File: config.mk
export PLATFORM = asap7
export DESIGN_NAME = mode2_word_assembler_flat
export DESIGN_NICKNAME = d
export VERILOG_FILES = /design/src/rtl/mode2_word_assembler_if.sv /design/src/rtl/mode2_word_assembler.sv /design/src/flat_wrapper.sv
export SDC_FILE = /design/constraint.sdc
export NUM_CORES = 1
export LEC_CHECK = 0
export BUFFER_PORTS_ARGS = -buffer_cell BUFx2_ASAP7_75t_R
export CAP_MARGIN = 40
export CORE_MARGIN = 0.5
export CORE_UTILIZATION = 49
export CORNER = TC
export DETAILED_ROUTE_END_ITERATION = 10
export PLACE_DENSITY = 0.77
export SLEW_MARGIN = 20
export SYNTH_ARGS = -nofsm -noshare
export SYNTH_HDL_FRONTEND = slang
export SYNTH_SLANG_ARGS = --single-unit
File: constraint.sdc
# times in ps, capacitances in fF
create_clock -name clk -period 220 [get_ports clk]
set_input_delay 22 -clock clk [delete_from_list [all_inputs] [get_ports clk]]
set_output_delay 22 -clock clk [all_outputs]
set_load 1 [all_outputs]
File: src/rtl/mode2_word_assembler_if.sv
// rtl/mode2_word_assembler_if.sv - byte-in / word-out handshake bundle for the mode-2 word assembler
interface mode2_word_assembler_if;
    logic [7:0]  rx_data;
    logic        rx_valid;
    logic        word_ack;
    logic [23:0] input_word;
    logic        word_valid;

    modport master (
        output rx_data,
        output rx_valid,
        output word_ack,
        input  input_word,
        input  word_valid
    );

    modport slave (
        input  rx_data,
        input  rx_valid,
        input  word_ack,
        output input_word,
        output word_valid
    );
endinterface

File: src/rtl/mode2_word_assembler.sv
// rtl/mode2_word_assembler.sv - frames three received bytes (A, opcode, B) into a 24-bit ALU word
// Optional inter-byte timeout enabled by defining MODE2_BYTE_TIMEOUT_EN.
module mode2_word_assembler #(
    parameter int TIMEOUT_CYCLES = 1000
) (
    input  logic                    clk,
    input  logic                    rst_n,
    mode2_word_assembler_if.slave   bus,
    input  logic                    clr_err,
    output logic                    busy,
    output logic                    overrun,
    output logic                    timeout_err
);

    typedef enum logic [1:0] {
        IDLE,
        GOT_A,
        GOT_OP,
        FULL
    } state_t;

    state_t      state;
    logic [23:0] word_q;
    logic        word_valid_q;
    logic        overrun_set;
    logic        timeout_hit;

    if (TIMEOUT_CYCLES < 1) begin : g_invalid_timeout_cycles
    end

    assign overrun_set = (state == FULL) && bus.rx_valid && !bus.word_ack;

`ifdef MODE2_BYTE_TIMEOUT_EN
    localparam int              CW    = $clog2(TIMEOUT_CYCLES + 1);
    localparam logic [CW-1:0]   LIMIT = CW'(TIMEOUT_CYCLES - 1);

    logic [CW-1:0] idle_cnt;
    logic          partial;
    logic          timeout_err_q;

    assign partial     = (state == GOT_A) || (state == GOT_OP);
    // The edge that would make the count reach TIMEOUT_CYCLES is the one that fires.
    assign timeout_hit = partial && !bus.rx_valid && (idle_cnt == LIMIT);

    always_ff @(posedge clk or negedge rst_n) begin
        if (!rst_n) begin
            idle_cnt <= '0;
        end else if (partial && !bus.rx_valid && !timeout_hit) begin
            idle_cnt <= idle_cnt + 1'b1;
        end else begin
            idle_cnt <= '0;
        end
    end

    always_ff @(posedge clk or negedge rst_n) begin
        if (!rst_n) begin
            timeout_err_q <= 1'b0;
        end else if (timeout_hit) begin
            timeout_err_q <= 1'b1;
        end else if (clr_err) begin
            timeout_err_q <= 1'b0;
        end
    end

    assign timeout_err = timeout_err_q;
`else
    assign timeout_hit = 1'b0;
    assign timeout_err = 1'b0;
`endif

    always_ff @(posedge clk or negedge rst_n) begin
        if (!rst_n) begin
            state        <= IDLE;
            word_q       <= 24'h000000;
            word_valid_q <= 1'b0;
            busy         <= 1'b0;
            overrun      <= 1'b0;
        end else begin
            case (state)
                IDLE: begin
                    if (bus.rx_valid) begin
                        word_q[23:16] <= bus.rx_data;
                        state         <= GOT_A;
                        busy          <= 1'b1;
                    end
                end
                GOT_A: begin
                    if (bus.rx_valid) begin
                        word_q[15:8] <= bus.rx_data;
                        state        <= GOT_OP;
                    end else if (timeout_hit) begin
                        state <= IDLE;
                        busy  <= 1'b0;
                    end
                end
                GOT_OP: begin
                    if (bus.rx_valid) begin
                        word_q[7:0]  <= bus.rx_data;
                        state        <= FULL;
                        busy         <= 1'b0;
                        word_valid_q <= 1'b1;
                    end else if (timeout_hit) begin
                        state <= IDLE;
                        busy  <= 1'b0;
                    end
                end
                FULL: begin
                    if (bus.word_ack) begin
                        word_valid_q <= 1'b0;
                        // A byte arriving with the ack starts the next frame instead of overrunning.
                        if (bus.rx_valid) begin
                            word_q[23:16] <= bus.rx_data;
                            state         <= GOT_A;
                            busy          <= 1'b1;
                        end else begin
                            state <= IDLE;
                        end
                    end
                end
                default: begin
                    state        <= IDLE;
                    word_valid_q <= 1'b0;
                    busy         <= 1'b0;
                end
            endcase

            if (overrun_set) begin
                overrun <= 1'b1;
            end else if (clr_err) begin
                overrun <= 1'b0;
            end
        end
    end

    assign bus.input_word = word_q;
    assign bus.word_valid = word_valid_q;

endmodule

File: src/flat_wrapper.sv
// flat-port wrapper written by rule: the top's interface ports become plain ports
module mode2_word_assembler_flat 
#(
    parameter int TIMEOUT_CYCLES = 1000
)
  (clk, rst_n, clr_err, busy, overrun, timeout_err, bus_rx_data, bus_rx_valid, bus_word_ack, bus_input_word, bus_word_valid);
  mode2_word_assembler_if bus_i ();
  input  logic clk;
  input  logic rst_n;
  input  logic clr_err;
  output logic busy;
  output logic overrun;
  output logic timeout_err;
  input wire logic [$bits(bus_i.rx_data)-1:0] bus_rx_data;
  input wire logic [$bits(bus_i.rx_valid)-1:0] bus_rx_valid;
  input wire logic [$bits(bus_i.word_ack)-1:0] bus_word_ack;
  output wire logic [$bits(bus_i.input_word)-1:0] bus_input_word;
  output wire logic [$bits(bus_i.word_valid)-1:0] bus_word_valid;
  assign bus_i.rx_data = bus_rx_data;
  assign bus_i.rx_valid = bus_rx_valid;
  assign bus_i.word_ack = bus_word_ack;
  assign bus_input_word = bus_i.input_word;
  assign bus_word_valid = bus_i.word_valid;
  mode2_word_assembler #(.TIMEOUT_CYCLES(TIMEOUT_CYCLES)) u_core (.clk(clk), .rst_n(rst_n), .bus(bus_i), .clr_err(clr_err), .busy(busy), .overrun(overrun), .timeout_err(timeout_err));
endmodule
==> results of run 1 <==
==> worst max-delay path by stage <==
stage | startpoint | endpoint | cells after the start
2_1_floorplan | u_core.state[0] | u_core.bus.input_word[10] | 5
3_3_place_gp | u_core.state[1] | u_core.bus.input_word[13] | 5
3_5_place_dp | u_core.state[1] | u_core.bus.input_word[8] | 5
4_1_cts | u_core.state[1] | u_core.bus.input_word[8] | 5
5_1_grt | u_core.state[1] | u_core.bus.input_word[8] | 5
6_report | u_core.state[1] | u_core.bus.input_word[13] | 5
==> kinds of logic after synthesis <==
group           count (synthesis)  share of synthesized area
simple gates                   57                     0.2236
other cells                     2                   0.003911
buf+inv                        40                     0.1030
compound gates                 39                     0.1780
flops                          29                     0.4915
==> critical path, cell delays in order (launching register included) <==
cell	delay [ps]
DFFASRHQNx1	76
BUFx3	34
AND3x1	21
BUFx6f	27
NOR2x1	13
AO21x1	18
==> layer usage <==
metal	up-vias	GRT usage	wire, um
M7	-	0	0
M4	29	0.02123	47
M2	899	0.2219	156
M3	123	0.1702	189
M1	685	-	-
M6	0	0	0
M5	0	0.04232	20
==> cell type report <==
cell class | count | share of cell area
flip-flops and latches | 29 | 0.3712
tie cells | 30 | 0.04431
well taps | 48 | 0.04727
clock buffers | 8 | 0.02856
repair buffers | 61 | 0.1585
inverters | 31 | 0.04677
multi-input cells | 96 | 0.3033
==> where the power goes <==
group          switching (mW)  leakage [nW]  internal [mW]
Sequential             0.0600          5.12          0.266
Clock                  0.0530          1.02         0.0654
Combinational           0.188          12.9          0.231
==> registers in the layout (all words and copies together), names as in the netlist <==
signal / cells
u_core.bus.input_word: 24
u_core.bus.word_valid: 1
u_core.busy: 1
u_core.overrun: 1
u_core.state: 2
==> cells in the final DEF, fill, tap and decap left out <==
master,synthesis,layout
NOR2x1,26,26
AOI21x1,2,2
AND2x2,11,11
NAND2x1,1,1
AND3x1,2,2
TIELOx1,1,1
OA21x2,1,1
INVx2,2,2
BUFx3,3,7
BUFx10,0,2
DFFASRHQNx1,29,29
AO32x1,8,8
TIEHIx1,1,29
OR3x1,16,16
OA211x2,8,8
INVx1,29,29
OAI21x1,1,1
BUFx2,3,58
OR4x1,1,1
AO21x1,19,19
BUFx6f,3,2
==> metrics by stage <==
step,cells,hold slack (ps)
2_1_floorplan,195,0.8373
3_5_place_dp,282,35.70
4_1_cts,303,4.868
5_1_grt,303,3.313
6_report,303,3.443
3_3_place_gp,282,35.46
==> what timing repair did <==
| action | in CTS | in global routing |
|---|---|---|
| setup endpoints to repair | 0 | 0 |
| hold buffers | 13 | 0 |
| hold endpoints to repair | 47 | 0 |
==> results.txt, run 1 <==
Final Power - 0.8636 mW
Clock Path Buffers - 2
Register Area - 10.99 um2
# fillers - 246
CP required - 252 ps
Initial DRT Pass Iterations - 2
RSZ-0062 raised after global routing - false
Setup crit end kind - register
Pleak - 19.06 nW
RR Endpoint - u_core.bus.input_word[13]
Yosys reg bits - 29
post-CTS sizing - 0
initial core utilization - 0.5155
H-tree depth - 2
Final WS setup - 11.09 ps
IO buf count - 39
Layout Area Growth over Synthesis - 32.40%
Max rail drop VDD - 6.252 mV
vias per cell - 5.729
cell area after layout - 29.61 um2
Area contributors post-synth - DFFASRHQNx1 49%, NOR2x1 10%, AO21x1 7.4%, OR3x1 6.3%, INVx1 5.7%
CTS tree - done
RePlAce Congestion - 0.4851
Die ar. - 60.16 um2
R2R cell count - 5
TritonCTS Buffers - 5
Crit Path Category - reg -> reg
nets - 267
Syn Inst Count - 167
crit path launch type - register
GRT overflow - 0
ANT cells - 0
post-synthesis sequential area ratio - 0.4915
first-pass GRT wire length - 672 um
final setup fails - 0
HP Class - in -> async
Pins Over Slew Limit - 0
CTS clk-pin slew, worst paths - 28 ps
site row count - 24
multi-input logic area - 8.981 um2
Root Driver - BUFx2
placeable core area - 43.39 um2
Worst Skew - 4.062 ps
Final Critical Period - 208.9 ps
I/O pins - 41
max-cap violations - 0
Synth Cell Area - 22.37 um2
share of the synthesized area in the top cell type - 0.4915
die height - 7.756 um
final hold violation count - 0
drt drc - 0
worst skew pair latency - 49 ps
vias in the first global route - 1561
1st-iter DRT viols - 11
CP max FO - 18
DP Wirelength - 296.4 um
Mean Syn Cell Area - 0.1339 um2
ys async rst share - 1.000
critical path data arrival time - 241 ps
Yosys top cell by area - DFFASRHQNx1
Routed WL - 414 um
Worst R2R Setup Slack - 11 ps
Post-DP Area - 27.82 um2
Setup WS pre-CTS - 20.11 ps
Horiz. Die Dim - 7.756 um
Antenna Nets Post-Route - 0
Slew @ Worst Pin - 128.1 ps
Max Clock Freq - 4787 MHz
largest net degree at the start of global routing - 30
total setup buffers inserted after CTS - 0
layout cell share with drive strength beyond 1 - 0.3569
setup TNS - 0 ps
CTS Sinks - 29
All-Layer GR Usage - 0.09204
Finished Core Util - 0.6825
post-synthesis cell type count - 20
max_slew headroom - 0.5997
Synth warnings - 1
Commonest cells post-synth - 29 x DFFASRHQNx1, 29 x INVx1, 26 x NOR2x1
prevailing post-synth register cell - DFFASRHQNx1
status - finished clean
Wirelength per Cell - 1.366 um
via count - 1736
Reg-to-Reg Start - u_core.state[1]
Tcrit/Tclk final - 0.9496
PwrDens - 29160 nW/um2
Note: power is estimated with default switching activity, not from simulation.
==> run 2, diff against run 1 <==
--- a/config.mk
+++ b/config.mk
@@ -11,6 +11,7 @@
 export CORE_UTILIZATION = 49
 export CORNER = TC
 export DETAILED_ROUTE_END_ITERATION = 10
+export MAX_ROUTING_LAYER = M5
 export PLACE_DENSITY = 0.77
 export SLEW_MARGIN = 20
 export SYNTH_ARGS = -nofsm -noshare
==> results.txt, run 2 (synthesis results as in run 1) <==
Finished Core Util - 0.6825 (unchanged)
CTS clk-pin slew, worst paths - 28 ps (about the same)
most common cell after layout, fill and taps aside - BUFx2
nets - 267 (unchanged)
Root Driver - BUFx2
Horiz. Die Dim - 7.756 um (unchanged)
HP Class - in -> async
worst-path cell with the longest stage delay - DFFASRHQNx1
RR Endpoint - u_core.bus.input_word[13]
critical path data arrival time - 243 ps (+3 ps)
ANT cells - 0 (unchanged)
Wirelength per Cell - 1.363 um (-0.24%)
worst skew pair latency - 49 ps (about the same)
Max Clock Freq - 4765 MHz (-0.46%)
Layout Area Growth over Synthesis - 32.40% (unchanged)
Worst Skew - 3.729 ps (-0.3324 ps)
DP Wirelength - 288.8 um (-2.6%)
cell area after layout - 29.61 um2 (unchanged)
Final Critical Period - 209.9 ps (+0.9610 ps)
Crit path max-delay family - flip-flops
drt drc - 0 (unchanged)
Die ar. - 60.16 um2 (unchanged)
Pins Over Slew Limit - 0 (unchanged)
max-cap violations - 0 (unchanged)
CTS tree - done
CP peak stage delay - 76 ps (about the same)
R2R cell count - 5 (unchanged)
TritonCTS Buffers - 5 (unchanged)
RePlAce Congestion - 0.5307 (+9.4%)
layout cell share with drive strength beyond 1 - 0.3569 (unchanged)
Reg-to-Reg Start - u_core.state[1]
Crit Path Category - reg -> reg
# fillers - 264 (+7.3%)
CTS Sinks - 29 (unchanged)
setup TNS - 0 ps (unchanged)
commonest cells after routing, fill and taps aside - 58 x BUFx2, 29 x INVx1, 29 x DFFASRHQNx1, 29 x TIEHIx1, 26 x NOR2x1
site row count - 24 (unchanged)
cell count after placement - 282 (unchanged)
CP required - 253 ps (+2 ps)
die height - 7.756 um (unchanged)
RSZ-0062 raised after global routing - false
Post-DP Area - 27.82 um2 (unchanged)
PwrDens - 29170 nW/um2 (about the same)
CP max FO - 18 (unchanged)
All-Layer GR Usage - 0.1231 (+0.03103)
post-CTS sizing - 0 (unchanged)
final hold violation count - 0 (unchanged)
Initial DRT Pass Iterations - 2 (unchanged)
fin cells - 303 (unchanged)
status - finished clean
Worst R2R Setup Slack - 10 ps (about the same)
Critical Path, Cell by Cell - BUFx3 > AND3x1 > BUFx6f > NOR2x1 > AO21x1
final setup fails - 0 (unchanged)
Largest register FFs - 24 (unchanged)
Antenna Nets Post-Route - 0 (unchanged)
I/O pins - 41 (unchanged)
IO buf count - 39 (unchanged)
Register Area - 10.99 um2 (unchanged)
crit path launch type - register
vias in the first global route - 1623 (+4.0%)
Tcrit/Tclk final - 0.9540 (+0.004368)
WP buf/inv - 2 (unchanged)
Slew @ Worst Pin - 127.3 ps (-0.8278 ps)
Pleak - 19.06 nW (unchanged)
Routed WL - 413 um (-0.24%)
placeable core area - 43.39 um2 (unchanged)
WHS - 3.030 ps (-0.4134 ps)
1st-iter DRT viols - 36 (+25)
Max rail drop VDD - 5.401 mV (-14%)
largest net degree at the start of global routing - 30 (unchanged)
total setup buffers inserted after CTS - 0 (unchanged)
Clock Path Buffers - 2 (unchanged)
GRT overflow - 0 (unchanged)
Setup crit end kind - register
H-tree depth - 2 (unchanged)
multi-input logic area - 8.981 um2 (unchanged)
first-pass GRT wire length - 707 um (+5.2%)
max_slew headroom - 0.6023 (+0.002587)
vias per cell - 5.726 (about the same)
via count - 1735 (-0.058%)
initial core utilization - 0.5155 (unchanged)
[run 2: layer usage]
| layer | vias up | part of all wire | wire [um] | track usage |
|---|---|---|---|---|
| M1 | 685 | - | - | - |
| M2 | 898 | 0.38 | 159 | 0.2307 |
| M3 | 121 | 0.46 | 189 | 0.1730 |
| M4 | 31 | 0.10 | 43 | 0.02477 |
| M5 | 0 | 0.048 | 20 | 0.04083 |
| M6 | 0 | 0 | 0 | - |
| M7 | - | 0 | 0 | - |
[run 2: timing repair]
item                       CTS  global route
hold buffers                13             0
setup endpoints to repair    0             0
hold endpoints to repair    47             0
[run 2: through the flow]
stage	total power, mW	setup slack, ps
2_1_floorplan	0.6245	1.246
3_3_place_gp	0.7410	19.94
3_5_place_dp	0.7437	20.65
4_1_cts	0.8662	15.21
5_1_grt	0.8974	6.409
6_report	0.8638	10.13
[run 2: worst max-delay path by stage]
stage | from | to | slack, ps | cells after the start
final | u_core.state[1] | u_core.bus.input_word[13] | 10 | 5
after global routing | u_core.state[1] | u_core.bus.input_word[13] | 6 | 5
after CTS | u_core.state[1] | u_core.bus.input_word[13] | 15 | 5
after detailed placement | bus_rx_valid | u_core.bus.input_word[19] | 21 | 5
after global placement | u_core.state[1] | u_core.bus.input_word[13] | 20 | 5
after floorplan | u_core.state[0] | u_core.bus.input_word[10] | 1 | 5
[run 2: layout make-up]
cell class / instances / area share
Tap cell: 48 / 0.04727
Multi-Input combinational cell: 96 / 0.3033
Sequential cell: 29 / 0.3712
Tie cell: 30 / 0.04431
Inverter: 31 / 0.04677
Timing Repair Buffer: 61 / 0.1585
Clock buffer: 8 / 0.02856
[run 2: report_power, final]
| part | internal, mW | leakage, nW | total (mW) | switching [mW] |
|---|---|---|---|---|
| registers | 0.266 | 5.12 | 0.326 | 0.0602 |
| logic | 0.231 | 12.9 | 0.418 | 0.187 |
| clock network | 0.0654 | 1.02 | 0.119 | 0.0541 |
